### src/rtl/debounce_pkg.sv
// -----------------------------------------------------------------------------
// debounce_pkg
//   Shared helpers for the multi-channel debouncer.
//   - clog2max(a, b): width needed to hold any value 0..max(a, b).
//   - DEF_* localparams: default timing and the counter width it implies.
// -----------------------------------------------------------------------------
package debounce_pkg;

   // Width of a counter that must reach max(a, b) inclusive.
   function automatic int clog2max(input int a, input int b);
      int m;
      m = (a > b) ? a : b;
      return $clog2(m + 1);
   endfunction

   localparam int DEF_TIME      = 5;
   localparam int DEF_HOLD_TIME = 0;
   localparam int DEF_CNT_W     = clog2max(DEF_TIME, DEF_HOLD_TIME);

endpackage : debounce_pkg

### src/rtl/debounce_chan.sv
// -----------------------------------------------------------------------------
// debounce_chan
//   One debounce channel: two-flop synchroniser, tick-qualified debounce
//   counter, optional hold timer and registered one-clock event pulses.
//
//   Ports
//     clk      in  system clock
//     rst      in  synchronous, active-high reset
//     sig_in   in  raw asynchronous input
//     ms_tck   in  one-clock millisecond strobe
//     sig_out  out debounced level
//     rise     out one-clock pulse when sig_out goes 0->1
//     fall     out one-clock pulse when sig_out goes 1->0
//     held     out one-clock pulse after sig_out stays at ACTIVE for HOLD_TIME ticks
// -----------------------------------------------------------------------------
module debounce_chan
   import debounce_pkg::*;
#(
   parameter int   TIME      = DEF_TIME,
   parameter int   HOLD_TIME = DEF_HOLD_TIME,
   parameter logic ACTIVE    = 1'b1,
   parameter logic RST_VAL   = 1'b1
) (
   input  logic clk,
   input  logic rst,
   input  logic sig_in,
   input  logic ms_tck,
   output logic sig_out,
   output logic rise,
   output logic fall,
   output logic held
);

   localparam int CW = clog2max(TIME, HOLD_TIME);
   localparam logic [CW-1:0] TIME_LAST = CW'(TIME - 1);

   logic          sync1;
   logic          sync2;
   logic [CW-1:0] cnt;
   logic          upd;

   // High on the single cycle in which sig_out takes the synchronised value.
   assign upd = (sync2 != sig_out) && ms_tck && (cnt == TIME_LAST);

   always_ff @(posedge clk) begin
      if (rst) begin
         sync1   <= RST_VAL;
         sync2   <= RST_VAL;
         sig_out <= RST_VAL;
         cnt     <= '0;
         rise    <= 1'b0;
         fall    <= 1'b0;
      end else begin
         // NOTE: non-blocking assignments keep sync1->sync2 a true two-stage
         // pipeline regardless of statement order.
         sync1 <= sig_in;
         sync2 <= sync1;
         // NOTE: pulses default low every cycle so each lasts exactly one clock.
         rise  <= 1'b0;
         fall  <= 1'b0;
         if (sync2 == sig_out) begin
            // Any bounce back to the current level restarts qualification.
            cnt <= '0;
         end else if (upd) begin
            sig_out <= sync2;
            cnt     <= '0;
            rise    <= sync2;
            fall    <= ~sync2;
         end else if (ms_tck) begin
            cnt <= cnt + 1'b1;
         end
      end
   end

   generate
      if (HOLD_TIME > 0) begin : g_hold
         localparam logic [CW-1:0] HOLD_MAX  = CW'(HOLD_TIME);
         localparam logic [CW-1:0] HOLD_LAST = CW'(HOLD_TIME - 1);

         logic [CW-1:0] hcnt;

         always_ff @(posedge clk) begin
            if (rst) begin
               hcnt <= '0;
               held <= 1'b0;
            end else begin
               held <= 1'b0;
               if (upd || (sig_out != ACTIVE)) begin
                  hcnt <= '0;
               end else if (ms_tck && (hcnt != HOLD_MAX)) begin
                  // Saturation at HOLD_MAX guarantees one pulse per press.
                  hcnt <= hcnt + 1'b1;
                  if (hcnt == HOLD_LAST) held <= 1'b1;
               end
            end
         end
      end else begin : g_no_hold
         assign held = 1'b0;
      end
   endgenerate

endmodule : debounce_chan

### src/rtl/debounce_multi.sv
// -----------------------------------------------------------------------------
// debounce_multi
//   CH independent debounce channels sharing clock, reset and ms tick.
//
//   Ports
//     clk      in  system clock
//     rst      in  synchronous, active-high reset
//     sig_in   in  [CH] raw asynchronous inputs
//     ms_tck   in  one-clock millisecond strobe, synchronous to clk
//     sig_out  out [CH] debounced levels
//     rise     out [CH] one-clock pulse: sig_out went 0->1
//     fall     out [CH] one-clock pulse: sig_out went 1->0
//     held     out [CH] one-clock pulse: sig_out held at ACTIVE for HOLD_TIME ticks
// -----------------------------------------------------------------------------
module debounce_multi
   import debounce_pkg::*;
#(
   parameter int   CH        = 4,
   parameter int   TIME      = DEF_TIME,
   parameter int   HOLD_TIME = DEF_HOLD_TIME,
   parameter logic ACTIVE    = 1'b1,
   parameter logic RST_VAL   = 1'b1
) (
   input  logic          clk,
   input  logic          rst,
   input  logic [CH-1:0] sig_in,
   input  logic          ms_tck,
   output logic [CH-1:0] sig_out,
   output logic [CH-1:0] rise,
   output logic [CH-1:0] fall,
   output logic [CH-1:0] held
);

   generate
      for (genvar i = 0; i < CH; i++) begin : g_chan
         debounce_chan #(
            .TIME      (TIME),
            .HOLD_TIME (HOLD_TIME),
            .ACTIVE    (ACTIVE),
            .RST_VAL   (RST_VAL)
         ) u_chan (
            .clk     (clk),
            .rst     (rst),
            .sig_in  (sig_in[i]),
            .ms_tck  (ms_tck),
            .sig_out (sig_out[i]),
            .rise    (rise[i]),
            .fall    (fall[i]),
            .held    (held[i])
         );
      end
   endgenerate

endmodule : debounce_multi

### config.mk
export PLATFORM = asap7
export DESIGN_NAME = debounce_multi
export DESIGN_NICKNAME = d
export VERILOG_FILES = /design/src/rtl/debounce_pkg.sv /design/src/rtl/debounce_chan.sv /design/src/rtl/debounce_multi.sv
export SDC_FILE = /design/constraint.sdc
export NUM_CORES = 1
export LEC_CHECK = 0
export CAP_MARGIN = 10
export CORE_ASPECT_RATIO = 1.1
export CORE_MARGIN = 2.5
export CORE_UTILIZATION = 33
export CORNER = TC
export DETAILED_ROUTE_END_ITERATION = 10
export DONT_BUFFER_PORTS = 1
export PLACE_DENSITY_LB_ADDON = 0.1
export SLEW_MARGIN = 20
export SYNTH_ARGS = -nofsm -noshare
export SYNTH_HDL_FRONTEND = slang
export SYNTH_SLANG_ARGS = --single-unit
### constraint.sdc
# times in ps, capacitances in fF
create_clock -name clk -period 210 [get_ports clk]
set_input_delay 10.5 -clock clk [delete_from_list [all_inputs] [get_ports clk]]
set_output_delay 10.5 -clock clk [all_outputs]
set_load 5 [all_outputs]
### asap7_excerpts/config.mk
# From asap7/config.mk (excerpt)
# A value set with ?= is a default, which the design's own settings replace.
export DONT_USE_CELLS          = *x1p*_ASAP7* *xp*_ASAP7*
export DONT_USE_CELLS          += SDF* ICG*
export IO_PLACER_H             ?= M4
export IO_PLACER_V             ?= M5
export MIN_ROUTING_LAYER       ?= M2
export MIN_CLK_ROUTING_LAYER   ?= M4
export MAX_ROUTING_LAYER       ?= M7
### asap7_excerpts/tech.lef
# From asap7/lef/asap7_tech_1x_201209.lef (excerpt)
LAYER M2
  TYPE ROUTING ;
  DIRECTION HORIZONTAL ;
  WIDTH 0.018 ;
  PITCH 0.045 0.036 ;
END M2
LAYER M3
  TYPE ROUTING ;
  DIRECTION VERTICAL ;
  PITCH 0.036 ;
  WIDTH 0.018 ;
END M3
LAYER M4
  TYPE ROUTING ;
  DIRECTION HORIZONTAL ;
  PITCH 0.048 ;
  WIDTH 0.024 ;
END M4
LAYER M5
  TYPE ROUTING ;
  DIRECTION VERTICAL ;
  PITCH 0.048 ;
  WIDTH 0.024 ;
END M5
LAYER M6
  TYPE ROUTING ;
  DIRECTION HORIZONTAL ;
  PITCH 0.064 ;
  WIDTH 0.032 ;
END M6
LAYER M7
  TYPE ROUTING ;
  DIRECTION VERTICAL ;
  PITCH 0.064 ;
  WIDTH 0.032 ;
  TYPE ROUTING ;
  DIRECTION VERTICAL ;
END M7
# From asap7/lef/asap7sc7p5t_28_R_1x_220121a.lef (excerpt)
SITE asap7sc7p5t
  CLASS CORE ;
  SIZE 0.054 BY 0.270 ;
END asap7sc7p5t
### asap7_excerpts/setRC.tcl
# From asap7/setRC.tcl (excerpt)
# Resistance in kohm and capacitance in fF, per um of wire. Final timing uses extracted values instead.
set_layer_rc -layer M2 -resistance 4.62311E-02 -capacitance 1.84542E-01
set_layer_rc -layer M3 -resistance 3.63251E-02 -capacitance 1.53955E-01
set_layer_rc -layer M4 -resistance 2.03083E-02 -capacitance 1.89434E-01
set_layer_rc -layer M5 -resistance 1.93005E-02 -capacitance 1.71593E-01
set_layer_rc -layer M6 -resistance 1.18619E-02 -capacitance 1.76146E-01
set_layer_rc -layer M7 -resistance 1.25311E-02 -capacitance 1.47030E-01
set_wire_rc -signal -resistance 3.23151E-02 -capacitance 1.73323E-01
set_wire_rc -clock -resistance 5.13971E-02 -capacitance 1.44549E-01
### asap7_excerpts/cells.lib
/* An excerpt, not the whole library; the values are those that the flow read. It holds, for a
   selection of cell families, the type with the most instances after synthesis of run 1. It also
   covers part of the worst setup path after layout of run 1. Some of that path's arcs have their
   delay table, with only the index points near the path's slews and loads. Where several tables fit
   an arc's edges, the slowest sets its delay; tables that set no delay on this path are left out.
   Further tables are examples, with their first few index points only. All files have the units and
   conditions of the first. Other cells, attributes and tables are omitted. */
/* asap7/lib/NLDM/asap7sc7p5t_INVBUF_RVT_TT_nldm_220122.lib.gz */
library (asap7sc7p5t_INVBUF_RVT_TT_nldm_211120) {
  delay_model : table_lookup;
  capacitive_load_unit (1,ff);
  leakage_power_unit : "1pW";
  time_unit : "1ps";
  voltage_unit : "1V";
  nom_temperature : 25;
  nom_voltage : 0.7;
  operating_conditions (PVT_0P7V_25C) {
    process : 1;
    temperature : 25;
    voltage : 0.7;
  }
  lu_table_template (delay_template_7x7_x1) {
    variable_1 : input_net_transition;
    variable_2 : total_output_net_capacitance;
  }
  power_lut_template (power_template_7x7_x1) {
    variable_1 : input_transition_time;
    variable_2 : total_output_net_capacitance;
  }
  cell (BUFx2_ASAP7_75t_R) {
    area : 0.0729;
    leakage_power () {
      value : 136.426;
    }
    pin (Y) {
      direction : output;
      function : "A";
    }
    pin (A) {
      direction : input;
      capacitance : 0.534279;
    }
  }
  cell (INVx1_ASAP7_75t_R) {
    area : 0.04374;
    leakage_power () {
      value : 51.1588;
    }
    pin (Y) {
      direction : output;
      function : "!A";
      timing () {
        related_pin : "A";
        timing_sense : negative_unate;
        timing_type : combinational;
        cell_rise (delay_template_7x7_x1) {
          index_1 ("10, 20");
          index_2 ("0.72, 1.44, 2.88");
          values ( \
            "8.69936, 11.6159, 17.3129", \
            "11.5932, 15.2686, 21.1646" \
          );
        }
      }
      internal_power () {
        related_pin : "A";
        rise_power (power_template_7x7_x1) {
          index_1 ("5, 10, 20");
          index_2 ("0.72, 1.44");
          values ( \
            "0.121576, 0.124757", \
            "0.116237, 0.119238", \
            "0.114365, 0.116262" \
          );
        }
      }
    }
    pin (A) {
      direction : input;
      capacitance : 0.619928;
    }
  }
}
/* asap7/lib/NLDM/asap7sc7p5t_SEQ_RVT_TT_nldm_220123.lib */
library (asap7sc7p5t_SEQ_RVT_TT_nldm_220123) {
  lu_table_template (delay_template_7x7) {
    variable_1 : input_net_transition;
    variable_2 : total_output_net_capacitance;
  }
  power_lut_template (passive_power_template_7x1) {
    variable_1 : input_transition_time;
  }
  cell (DFFHQNx1_ASAP7_75t_R) {
    area : 0.2916;
    leakage_power () {
      value : 229.737;
    }
    pin (QN) {
      direction : output;
      function : "IQN";
      timing () {
        related_pin : "CLK";
        timing_sense : non_unate;
        timing_type : rising_edge;
        cell_fall (delay_template_7x7) {
          index_1 ("20, 40");
          index_2 ("2.88, 5.76");
          values ( \
            "63.9543, 76.3841", \
            "69.5821, 82.014" \
          );
        }
      }
    }
    pin (CLK) {
      direction : input;
      capacitance : 0.474736;
      internal_power () {
        when : "(!D * !QN)";
        fall_power (passive_power_template_7x1) {
          index_1 ("5, 10, 20");
          values ( \
            "0.573837, 0.570405, 0.564506" \
          );
        }
      }
    }
    pin (D) {
      direction : input;
      capacitance : 0.558822;
    }
    ff (IQN,IQNN) {
      clocked_on : "CLK";
      next_state : "!D";
    }
  }
}
/* asap7/lib/NLDM/asap7sc7p5t_SIMPLE_RVT_TT_nldm_211120.lib.gz */
library (asap7sc7p5t_SIMPLE_RVT_TT_nldm_211120) {
  lu_table_template (delay_template_7x7_x1) {
    variable_1 : input_net_transition;
    variable_2 : total_output_net_capacitance;
  }
  cell (OR2x2_ASAP7_75t_R) {
    area : 0.08748;
    leakage_power () {
      value : 150.186;
    }
    pin (Y) {
      direction : output;
      function : "(A) + (B)";
      timing () {
        related_pin : "B";
        timing_sense : positive_unate;
        timing_type : combinational;
        cell_fall (delay_template_7x7_x1) {
          index_1 ("10, 20, 40, 80");
          index_2 ("1.44, 2.88, 5.76");
          values ( \
            "24.0987, 27.5225, 33.2169", \
            "27.3217, 30.7461, 36.4453", \
            "33.2661, 36.7419, 42.4701", \
            "41.655, 45.286, 51.1951" \
          );
        }
      }
    }
    pin (A) {
      direction : input;
      capacitance : 0.506717;
    }
    pin (B) {
      direction : input;
      capacitance : 0.520764;
    }
  }
  cell (OR4x1_ASAP7_75t_R) {
    area : 0.10206;
    pin (Y) {
      direction : output;
      function : "(A) + (B) + (C) + (D)";
      timing () {
        related_pin : "A";
        timing_sense : positive_unate;
        timing_type : combinational;
        cell_fall (delay_template_7x7_x1) {
          index_1 ("10, 20, 40");
          index_2 ("0.72, 1.44, 2.88");
          values ( \
            "32.5444, 36.6141, 43.2247", \
            "34.8746, 38.9533, 45.5377", \
            "40.6072, 44.657, 51.1899" \
          );
        }
      }
    }
    pin (A) {
      direction : input;
      capacitance : 0.596175;
    }
    pin (B) {
      direction : input;
      capacitance : 0.551855;
    }
    pin (C) {
      direction : input;
      capacitance : 0.547777;
    }
    pin (D) {
      direction : input;
      capacitance : 0.567232;
    }
  }
  cell (XNOR2x1_ASAP7_75t_R) {
    area : 0.17496;
    pin (Y) {
      direction : output;
      function : "(A * B) + (!A * !B)";
      timing () {
        related_pin : "B";
        timing_sense : positive_unate;
        timing_type : combinational;
        when : "A";
        cell_fall (delay_template_7x7_x1) {
          index_1 ("40, 80");
          index_2 ("1.44, 2.88");
          values ( \
            "30.9651, 35.5032", \
            "39.0664, 43.6352" \
          );
        }
      }
    }
    pin (A) {
      direction : input;
      capacitance : 1.51956;
    }
    pin (B) {
      direction : input;
      capacitance : 1.51635;
    }
  }
}
# Use of the excerpt's cells after synthesis of run 1
[synth_cell_usage]
columns = ["cell", "n", "total_area_um2"]
rows = [
  ["DFFHQNx1", 32, 9.331],
  ["INVx1", 32, 1.400],
  ["BUFx2", 17, 1.239],
  ["OR2x2", 12, 1.050],
  ["OR4x1", 6, 0.612],
  ["XNOR2x1", 4, 0.700],
  ["types not in the excerpt (19)", 66, 6.415],
  ["total", 169, 20.747],
]

# Worst setup path after layout of run 1, arc by arc
# Loads are pin plus wire capacitance. Wire resistance can move a delay away from a plain table lookup.
[layout_launch]
path_kind = "register to register"
launch_clock_arrival_ps = 49.4
[layout_path_arcs]
columns = ["cell", "pins", "edge_in_out", "input_wire_delay_ps", "input_slew_ps", "fanout", "load_cap_fF", "arc_delay_ps", "t_out_ps"]
rows = [
  ["DFFHQNx1", "CLK->QN", "rise->fall", 0.0, 28.5, 4, 4.00, 71.0, 120.4],
  ["XNOR2x1", "B->Y", "fall->fall", 0.3, 43.6, 2, 1.65, 32.3, 153.0],
  ["OR2x2", "B->Y", "fall->fall", 0.1, 21.4, 2, 1.76, 28.5, 181.5],
  ["OR4x1", "A->Y", "fall->fall", 0.1, 13.3, 1, 0.69, 33.1, 214.8],
  ["INVx1", "A->Y", "fall->rise", 0.1, 13.7, 1, 0.60, 9.2, 224.0],
]
[layout_path_end]
arrival_time_ps = 224.1
required_ps = 251.1
setup_slack_ps = 27.0

==> Implementation_results.wiki, run 1 <==
{| class="wikitable"
! Metric !! Value
|-
| Highest cell delay on the worst timing path || 71 ps
|-
| Max-cap violations || 0
|-
| Async set-or-reset flop fraction in the synthesized netlist || 0%
|-
| Final Non-Filler Cells || 238
|-
| Proportion of total power due to net switching || 23.5%
|-
| Internal power || 0.000232 W
|-
| Count of state elements after synthesis || 32
|-
| Share of total power in sequential cells || 60.5%
|-
| Status || finished, final reports clean
|-
| Worst r2r dst || g_chan[0].u_chan.cnt[0]
|-
| Drt via density || 5.00
|-
| Clock transition at the registers of the reported paths || 28 ps
|-
| Die width || 12.6 um
|-
| RSZ-0062 raised after global routing || no
|-
| Library cell used as clock root buffer || BUFx2_ASAP7_75t_R
|-
| Critical path buffer and inverter count || 1
|-
| Number of endpoints failing setup at the final stage || 0
|-
| Achievable frequency || 5.46 GHz
|-
| Most area-consuming cells after synthesis || DFFHQNx1_ASAP7_75t_R, INVx1_ASAP7_75t_R, BUFx2_ASAP7_75t_R
|-
| Synth top area share || 45.0%
|-
| Detailed-route DRC error count || 0
|-
| Number of top-level pins || 23
|-
| Synth-to-Final Area Change || 11.5%
|-
| Slew @ Worst Pin || 65.0 ps
|-
| Total clock buffers created by CTS || 5
|-
| H-tree depth || 2
|-
| GR Overflow Total || 0
|-
| Nature of the critical path startpoint || flop
|-
| Effective utilization at floorplan || 34.1%
|-
| Shortest period the worst path allows || 183 ps
|-
| Post-synthesis cell area || 20.7 um^2
|-
| Most frequent cells after synthesis || DFFHQNx1_ASAP7_75t_R, INVx1_ASAP7_75t_R, BUFx2_ASAP7_75t_R, OR2x2_ASAP7_75t_R, AND3x1_ASAP7_75t_R
|-
| Cell Count Post-Placement || 217
|-
| Setup skew after layout || 4.94 ps
|-
| Endpoint kind of the worst setup timing path || flop
|-
| Uppermost routed layer || M5
|-
| Maximum vdd drop || 0.00246 V
|-
| Worst setup endpoint || g_chan[0].u_chan.cnt[0]
|-
| Dominant synthesized flop cell || DFFHQNx1_ASAP7_75t_R
|-
| Proportion of power drawn by combinational gates || 6.9%
|-
| Count of mapped cells out of synthesis || 169
|-
| Total net switching power || 0.0000711 W
|-
| Worst Path Required || 251 ps
|-
| Maximum number of pins on one net before global-route repair || 18
|-
| Routed M3 length || 156 um
|-
| Vias after detailed routing || 1189
|-
| Library cell with the largest summed area after synthesis || DFFHQNx1_ASAP7_75t_R
|-
| Final antenna diode count || 0
|-
| Leakage || 19.6 nW
|-
| Portion of total power attributed to the clock network || 32.6%
|-
| Global-route wire length before repair || 540 um
|-
| Power density normalized to cell area || 13100 nW/um^2
|-
| Slowest stage cell on the critical path || DFFHQNx1_ASAP7_75t_R
|-
| DRC violation total after the first TritonRoute iteration || 38
|-
| Crit Path Category || flop to flop
|-
| Gate family responsible for the most delay along the worst path || flip-flops
|-
| Total Routing Usage GR || 2.51%
|-
| Number of I/O port buffers || 0
|-
| Layout cell share with drive strength beyond 1 || 33.1%
|-
| Worst EP arrival || 224 ps
|-
| Slew HR || 79.7%
|-
| Final nets || 185
|-
| Startpoint of the most critical register-to-register path || g_chan[0].u_chan.sync2
|-
| 1st-pass router iterations || 2
|-
| Worst-case clock buffer depth || 2
|-
| Setup tns final || 0 ps
|-
| Path depth of the worst reg2reg path || 4
|-
| Wl on M2 || 114 um
|-
| Number of rows in the core area || 30
|-
| M4 Wirelength || 32 um
|-
| Worst-Skew Late Latency || 50 ps
|-
| Warning count from the yosys run || 1
|-
| Stages on worst setup path || 4
|-
| Startpoint of the most critical setup path || g_chan[0].u_chan.sync2
|-
| # fillers || 305
|-
| Final critical-path share of the clock period || 87.1%
|-
| Cells traversed along the worst timing path || XNOR2x1, OR2x2, OR4x1, INVx1
|-
| Post-detail-place hpwl || 249 um
|-
| Number of global-route vias before repair || 1145
|-
| Final Hold Viols || 0
|-
| Number of max-slew violations in the final report || 0
|-
| Peak fanout along the critical path || 4
|-
| Area enclosed by the die boundary || 167 um^2
|-
| Syn Area/Cell || 0.123 um^2
|-
| Sink count of the clock tree || 32
|-
| Core region area || 60.8 um^2
|-
| Routed wire length || 323 um
|-
| Flop2flop setup slack || 27 ps
|-
| CTS tree || done
|-
| Count of nets left with antenna violations after detail routing || 0
|-
| RePlAce Congestion || 0.506
|-
| Register area share after synthesis || 45.0%
|-
| Distinct cells, synth || 25
|-
| Detailed-route wire length per cell || 1.36 um
|-
| Type of the worst min-delay path || primary input to flop
|-
| Vertical die dimension || 13.3 um
|}
sequential cells by signal, indices dropped and copies added (netlist names):
| name | count |
|---|---|
| g_chan.u_chan.fall | 4 |
| g_chan.u_chan.sig_out | 4 |
| g_chan.u_chan.cnt | 12 |
| g_chan.u_chan.rise | 4 |
| g_chan.u_chan.sync1 | 4 |
| g_chan.u_chan.sync2 | 4 |
power groups by stage:
| stage | clock network, W | logic, W | registers (W) |
|---|---|---|---|
| after floorplan | 0 | 0.0000175 | 0.000191 |
| after global placement | 0 | 0.0000137 | 0.000191 |
| after detailed placement | 0 | 0.0000138 | 0.000191 |
| after CTS | 0.000102 | 0.0000208 | 0.000183 |
| after global routing | 0.000108 | 0.0000222 | 0.000184 |
| final | 0.0000989 | 0.0000208 | 0.000183 |
cell usage in the layout, fill, tap and decap left out:
master                netlist  layout
AND2x2_ASAP7_75t_R          6       6
AND3x1_ASAP7_75t_R          9       9
AND4x1_ASAP7_75t_R          3       3
AND4x2_ASAP7_75t_R          2       2
AO21x1_ASAP7_75t_R          3       3
AO21x2_ASAP7_75t_R          2       2
AOI21x1_ASAP7_75t_R         1       1
BUFx2_ASAP7_75t_R          17      19
BUFx3_ASAP7_75t_R           1       4
BUFx4f_ASAP7_75t_R          0       2
DFFHQNx1_ASAP7_75t_R       32      32
INVx1_ASAP7_75t_R          32      32
INVx3_ASAP7_75t_R           1       1
NAND2x1_ASAP7_75t_R         8       8
NOR2x1_ASAP7_75t_R          8       8
OA211x2_ASAP7_75t_R         4       4
OA21x2_ASAP7_75t_R          3       3
OAI21x1_ASAP7_75t_R         1       1
OR2x2_ASAP7_75t_R          12      12
OR3x1_ASAP7_75t_R           8       8
OR4x1_ASAP7_75t_R           6       6
TIELOx1_ASAP7_75t_R         1       4
XNOR2x1_ASAP7_75t_R         4       4
XNOR2x2_ASAP7_75t_R         2       2
XOR2x2_ASAP7_75t_R          2       2
kinds of logic (layout without fill, tap and decap cells):
logic type,after synthesis,after routing,synth area share [%]
xor gates and xnor gates,8,8,6.47
AOI/OAI and AO/OA,14,14,7.10
DFF,32,32,45.0
and+or+nand+nor,62,62,27.1
buffers and inverters,52,58,14.2
other,1,4,0.211
area by class of cell:
type                       count  area [um^2]  share of cell area (%)
clock buffer                   7        0.598                    2.59
tie                            4        0.175                   0.757
timing repair buffer          18         1.37                    5.93
multi-input combinational     84         8.43                    36.4
tap                           60         1.75                    7.57
sequential                    32         9.33                    40.4
inverter                      33         1.47                    6.37
worst min-delay path by stage:
| stage | cells after the start | to | slack (ps) | start |
|---|---|---|---|---|
| final | 2 | g_chan[0].u_chan.sig_out | 3 | rst |
| after global routing | 2 | g_chan[0].u_chan.sig_out | 2 | rst |
| after CTS | 2 | g_chan[0].u_chan.sig_out | 2 | rst |
| after detailed placement | 1 | g_chan[0].u_chan.sig_out | 19 | rst |
| after global placement | 1 | g_chan[1].u_chan.sig_out | 19 | rst |
| after floorplan | 1 | g_chan[0].u_chan.sync1 | 21 | sig_in[0] |
through the flow:
stage	worst slack [ps]	instance area (um^2)	util, %	power, W	hold WS, ps
2_1_floorplan	29.8	20.9	-	0.000208	20.6
3_3_place_gp	27.5	21.5	35.4	0.000205	18.9
3_5_place_dp	25.2	21.5	35.4	0.000205	19.3
4_1_cts	27.3	23.1	38.0	0.000307	2.38
5_1_grt	20.9	23.1	38.0	0.000313	1.66
6_report	27.0	23.1	38.0	0.000303	3.45
timing repair:
action,CTS,global route
endpoints found under the hold margin,32,0
hold buffers,14,0
resized for setup,0,0
endpoints found under the setup margin,0,0
setup buffers,0,0
per-layer routing:
metal / track usage, % / vias to the layer above
M6: 0 / 0
M5: 1.24 / 0
M7: 0 / -
M2: 4.25 / 614
M3: 5.04 / 40
M1: - / 517
M4: 1.79 / 18
Power figures use the tool's default switching activity.
==> inputs of run 2 (changes only) <==
--- a/config.mk
+++ b/config.mk
@@ -8,7 +8,7 @@
 export CAP_MARGIN = 10
 export CORE_ASPECT_RATIO = 1.1
 export CORE_MARGIN = 2.5
-export CORE_UTILIZATION = 33
+export CORE_UTILIZATION = 55
 export CORNER = TC
 export DETAILED_ROUTE_END_ITERATION = 10
 export DONT_BUFFER_PORTS = 1
==> run 2 against run 1 <==
Compared with the run above: sequential cell count unchanged; routed wire length fell by 4.3%; count of clock-buffer cells in the layout is the same; worst setup slack better by 0.48 ps; via count fell by 0.76%; core utilization rose by 26 points; highest routed layer unchanged; register-to-register slack is essentially flat; sequential power barely moved; maximum frequency is 0.26% higher; hold slack improved by 7.7 ps; clock skew grew 0.056 ps; sequential share of layout area rose by 0.46 points.
==> Implementation_results.wiki, run 2 (synthesis results as in run 1) <==
{| class="wikitable"
! Metric !! Value
|-
| Status || finished, final reports clean
|-
| Worst-Skew Late Latency || 51 ps
|-
| Routed wire length || 309 um
|-
| Number of top-level pins || 23
|-
| Drt via density || 5.22
|-
| Vias after detailed routing || 1180
|-
| H-tree depth || 2
|-
| Detailed-route wire length per cell || 1.37 um
|-
| Power density normalized to cell area || 13500 nW/um^2
|-
| Number of rows in the core area || 23
|-
| Final Hold Viols || 0
|-
| Most frequent cells in the layout || INVx1_ASAP7_75t_R, DFFHQNx1_ASAP7_75t_R, BUFx2_ASAP7_75t_R
|-
| Setup skew after layout || 5.00 ps
|-
| Nature of the critical path startpoint || flop
|-
| 1st-pass router iterations || 2
|-
| Proportion of total power due to net switching || 24.2%
|-
| Slew HR || 80.1%
|-
| GR Overflow Total || 0
|-
| Clock transition at the registers of the reported paths || 31 ps
|-
| Vertical die dimension || 11.4 um
|-
| Layout cell share with drive strength beyond 1 || 33.9%
|-
| Slew @ Worst Pin || 63.8 ps
|-
| DRC violation total after the first TritonRoute iteration || 45
|-
| Post-cts gate resize count || 0
|-
| Peak fanout along the critical path || 6
|-
| Leakage || 19.8 nW
|-
| Share of total power in sequential cells || 59.4%
|-
| Core region area || 35.9 um^2
|-
| Proportion of power drawn by combinational gates || 6.8%
|-
| Detailed-route DRC error count || 0
|-
| Final antenna diode count || 0
|-
| Library cell used as clock root buffer || BUFx2_ASAP7_75t_R
|-
| Area enclosed by the die boundary || 124 um^2
|-
| Total net switching power || 0.0000747 W
|-
| Max-cap violations || 0
|-
| Setup tns final || 0 ps
|-
| Number of endpoints failing setup at the final stage || 0
|-
| Sink count of the clock tree || 32
|-
| Die width || 10.9 um
|-
| Critical path buffer and inverter count || 0
|-
| Total power || 0.000309 W
|-
| RePlAce Congestion || 0.468
|-
| Worst-case clock buffer depth || 2
|-
| Max FFs per register || 12
|-
| Total Routing Usage GR || 3.13%
|-
| Number of max-slew violations in the final report || 0
|-
| Gate family responsible for the most delay along the worst path || flip-flops
|-
| Maximum vdd drop || 0.00805 V
|-
| Crit Path Category || flop to flop
|-
| Shortest period the worst path allows || 183 ps
|-
| Portion of total power attributed to the clock network || 33.8%
|-
| Final nets || 186
|-
| Slowest stage cell on the critical path || DFFHQNx1_ASAP7_75t_R
|-
| Cells traversed along the worst timing path || AND4x2, OR2x2, AO21x2
|-
| Post-detail-place hpwl || 229 um
|-
| Worst Path Required || 250 ps
|-
| Total clock buffers created by CTS || 5
|-
| Endpoint kind of the worst setup timing path || flop
|-
| RSZ-0062 raised after global routing || no
|-
| Achievable frequency || 5.48 GHz
|-
| Effective utilization at floorplan || 57.8%
|-
| Maximum number of pins on one net before global-route repair || 18
|-
| Worst EP arrival || 222 ps
|-
| Number of global-route vias before repair || 1188
|-
| Final critical-path share of the clock period || 86.9%
|-
| Count of nets left with antenna violations after detail routing || 0
|-
| Global-route wire length before repair || 511 um
|-
| Number of I/O port buffers || 0
|-
| CTS tree || done
|-
| Biggest register || g_chan.u_chan.cnt
|-
| Highest cell delay on the worst timing path || 78 ps
|-
| Synth-to-Final Area Change || 10.2%
|-
| Internal power || 0.000234 W
|-
| Type of the worst min-delay path || primary input to flop
|}
==> run 2: cell count changes in the layout (fill, tap and decap cells not counted) <==
cell               delta
BUFx2_ASAP7_75t_R     +1
INVx3_ASAP7_75t_R     +1
==> run 2: cell type report <==
cell class / instances / area [um^2]
Fill cell: 207 / 13.0
Multi-Input combinational cell: 84 / 8.43
Clock buffer: 7 / 0.598
Tie cell: 4 / 0.175
Tap cell: 46 / 1.34
Timing Repair Buffer: 19 / 1.44
Clock inverter: 1 / 0.0729
Sequential cell: 32 / 9.33
Inverter: 33 / 1.47
==> run 2: worst paths after layout <==
| check | start | endpoint | slack [ps] | cells after the start |
|---|---|---|---|---|
| max | g_chan[2].u_chan.cnt[1] | g_chan[2].u_chan.sig_out | 27 | 3 |
| min | sig_in[2] | g_chan[2].u_chan.sync1 | 11 | 4 |
| max reg2reg | g_chan[2].u_chan.cnt[1] | g_chan[2].u_chan.sig_out | 27 | 3 |
| min reg2reg | g_chan[2].u_chan.sync1 | g_chan[2].u_chan.sync2 | 45 | 1 |
==> run 2: through the flow <==
step                util [%]  cells  cell area, um^2  worst slack (ps)  hold slack, ps
floorplan                  -    172             20.9              29.8            20.6
global placement        58.8    203             21.1              28.4            19.0
detailed placement      58.8    203             21.1              23.5            19.4
CTS                     63.5    225             22.8              26.7           0.161
global route            63.7    226             22.9              21.4            8.15
finish                  63.7    226             22.9              27.5            11.2
==> run 2: worst min-delay path, delay by kind of cell <==
| kind | cells | cell delay (ps) |
|---|---|---|
| AND/OR/NAND/NOR | 1 | 21 |
| buffers and inverters | 3 | 49 |
==> run 2: power by group through the flow <==
stage               sequential [W]  combinational [W]  clock, W
floorplan                 0.000191          0.0000175         0
global placement          0.000191          0.0000135         0
detailed placement        0.000191          0.0000137         0
CTS                       0.000183          0.0000206  0.000107
global route              0.000184          0.0000224  0.000112
finish                    0.000183          0.0000210  0.000104
==> run 2: metal layers <==
| layer | global-route usage, % | vias to the layer above | wire length, um |
|---|---|---|---|
| M1 | - | 522 | - |
| M3 | 6.39 | 49 | 151 |
| M5 | 1.03 | 0 | 8 |
| M6 | 0 | 0 | 0 |
| M4 | 2.21 | 16 | 31 |
| M2 | 5.62 | 593 | 117 |
| M7 | 0 | - | 0 |
==> run 2: repair_timing <==
item                                    4_1_cts  5_1_grt
hold buffers                                 14        1
endpoints found under the hold margin        32        1
setup buffers                                 0        0
endpoints found under the setup margin        0        0
==> inputs of run 3 (changes only) <==
--- a/config.mk
+++ b/config.mk
@@ -10,9 +10,10 @@
 export CORE_MARGIN = 2.5
 export CORE_UTILIZATION = 55
 export CORNER = TC
+export CTS_BUF_LIST = BUFx8_ASAP7_75t_R
 export DETAILED_ROUTE_END_ITERATION = 10
 export DONT_BUFFER_PORTS = 1
-export PLACE_DENSITY_LB_ADDON = 0.1
+export PLACE_DENSITY = 0.7
 export SLEW_MARGIN = 20
 export SYNTH_ARGS = -nofsm -noshare
 export SYNTH_HDL_FRONTEND = slang
==> run 3 against run 2 <==
Compared with the run above: power grew 24%; sequential power barely moved; largest power group unchanged; count of clock-buffer cells in the layout did not move; critical path depth increased by 1; non-clock buffer count fell by 4; sequential cell count did not move; highest routed layer unchanged; clock skew shrank 3.2 ps; cell area rose by 1.5%; maximum frequency is 1.3% higher; critical endpoint is now g_chan[2].u_chan.cnt[2]; cell count down 1.8%.
==> Implementation_results.wiki, run 3 (synthesis results as in run 1) <==
{| class="wikitable"
! Metric !! Value
|-
| Total Routing Usage GR || 3.10%
|-
| H-tree depth || 2
|-
| Max-cap violations || 0
|-
| Slew HR || 78.8%
|-
| Wl on M2 || 111 um
|-
| Library cell used as clock root buffer || BUFx8_ASAP7_75t_R
|-
| Leakage || 20.5 nW
|-
| Worst EP arrival || 216 ps
|-
| Number of I/O port buffers || 0
|-
| Power density normalized to cell area || 16500 nW/um^2
|-
| Total power || 0.000384 W
|-
| Layout cell share with drive strength beyond 1 || 32.4%
|-
| Vertical die dimension || 11.4 um
|-
| Register area || 9.33 um^2
|-
| Status || finished, final reports clean
|-
| Routed M3 length || 158 um
|-
| Number of rows in the core area || 23
|-
| Crit Path Category || flop to flop
|-
| Clock transition at the registers of the reported paths || 14 ps
|-
| Endpoint kind of the worst setup timing path || flop
|-
| Maximum number of pins on one net before global-route repair || 18
|-
| RSZ-0062 raised after global routing || no
|-
| Shortest period the worst path allows || 180 ps
|-
| CTS tree || done
|-
| Die width || 10.9 um
|-
| Final Non-Filler Cells || 222
|-
| Post-detail-place hpwl || 236 um
|-
| Most frequent cells in the layout || INVx1_ASAP7_75t_R, DFFHQNx1_ASAP7_75t_R, OR2x2_ASAP7_75t_R
|-
| Nature of the critical path startpoint || flop
|-
| Number of global-route vias before repair || 1129
|-
| M4 Wirelength || 30 um
|-
| Cell Count Post-Placement || 203
|-
| Global-route wire length before repair || 504 um
|-
| Number of top-level pins || 23
|-
| Area enclosed by the die boundary || 124 um^2
|-
| Final critical-path share of the clock period || 85.8%
|-
| # fillers || 200
|-
| Setup tns final || 0 ps
|-
| Peak fanout along the critical path || 6
|-
| Final antenna diode count || 0
|-
| Count of nets left with antenna violations after detail routing || 0
|-
| Type of the worst min-delay path || primary input to flop
|-
| Setup skew after layout || 1.75 ps
|-
| DRC violation total after the first TritonRoute iteration || 22
|-
| Worst Path Required || 246 ps
|-
| Post-CTS setup buffer count || 0
|-
| Synth-to-Final Area Change || 11.8%
|-
| RePlAce Congestion || 0.470
|-
| Effective utilization at floorplan || 57.8%
|-
| Achievable frequency || 5.55 GHz
|-
| Maximum vdd drop || 0.0114 V
|-
| Final nets || 182
|-
| 1st-pass router iterations || 3
|-
| Total clock buffers created by CTS || 5
|-
| Drt via density || 5.43
|-
| Biggest register || g_chan.u_chan.cnt
|-
| Post-Layout Inst Area || 23.2 um^2
|-
| Detailed-route DRC error count || 0
|-
| Tightest hold margin || 3.97 ps
|-
| Worst-case clock buffer depth || 2
|-
| Multi-input gate area || 8.43 um^2
|-
| Post-cts gate resize count || 0
|-
| Routed wire length || 307 um
|-
| Flop2flop setup slack || 30 ps
|-
| Worst-Skew Late Latency || 46 ps
|-
| Vias after detailed routing || 1205
|-
| GR Overflow Total || 0
|-
| Placement-stage cell area || 21.1 um^2
|-
| Final Hold Viols || 0
|-
| Slew @ Worst Pin || 68.0 ps
|-
| Sink count of the clock tree || 32
|-
| Max FFs per register || 12
|-
| Number of max-slew violations in the final report || 0
|-
| Core region area || 35.9 um^2
|-
| Detailed-route wire length per cell || 1.38 um
|-
| Number of endpoints failing setup at the final stage || 0
|}
-- run 3: cell count changes in the layout (fill, tap and decap cells not counted), sizes merged --
cell	delta
BUF	-4
-- run 3: through the flow --
step | util [%] | worst slack [ps]
after CTS | 64.6 | 29.5
after floorplan | - | 29.8
after detailed placement | 58.8 | 24.5
after global placement | 58.8 | 28.4
after global routing | 64.6 | 23.4
final | 64.6 | 29.8
-- run 3: layer usage --
| metal | vias up | global-route usage (%) | share of wire [%] |
|---|---|---|---|
| M1 | 512 | - | - |
| M2 | 625 | 5.51 | 36 |
| M3 | 53 | 6.43 | 51 |
| M4 | 15 | 2.30 | 9.8 |
| M5 | 0 | 0.802 | 2.0 |
| M6 | 0 | 0 | 0 |
| M7 | - | 0 | 0 |
-- run 3: final timing paths --
kind                           start                 endpoint  depth (start not counted)
min                        sig_in[1]   g_chan[1].u_chan.sync1                          3
min reg2reg   g_chan[2].u_chan.sync1   g_chan[2].u_chan.sync2                          1
max          g_chan[2].u_chan.cnt[0]  g_chan[2].u_chan.cnt[2]                          4
max reg2reg  g_chan[2].u_chan.cnt[0]  g_chan[2].u_chan.cnt[2]                          4
-- run 3: final cells by class --
cell class                 count  share of cell area, %
sequential                    32                   40.2
multi-input combinational     84                   36.3
inverter                      33                   6.35
tap                           46                   5.78
clock buffer                   7                   5.28
timing repair buffer          15                   4.97
tie                            4                  0.754
clock inverter                 1                  0.314
-- run 3: worst max-delay path: stages (launching register included) --
cell and delay, ps:
DFFHQNx1_ASAP7_75t_R 71, INVx1_ASAP7_75t_R 22, OR3x1_ASAP7_75t_R 31, OA211x2_ASAP7_75t_R 36, NOR2x1_ASAP7_75t_R 10
-- run 3: repair_timing --
action                                  in CTS  in global routing
endpoints found under the hold margin       32                  0
endpoints found under the setup margin       0                  0
hold buffers                                11                  0
-- run 3: power by group --
part | total (W) | internal [W] | switching (W)
registers | 0.000186 | 0.000183 | 0.00000258
logic | 0.0000198 | 0.00000879 | 0.0000110
clock network | 0.000178 | 0.000114 | 0.0000638
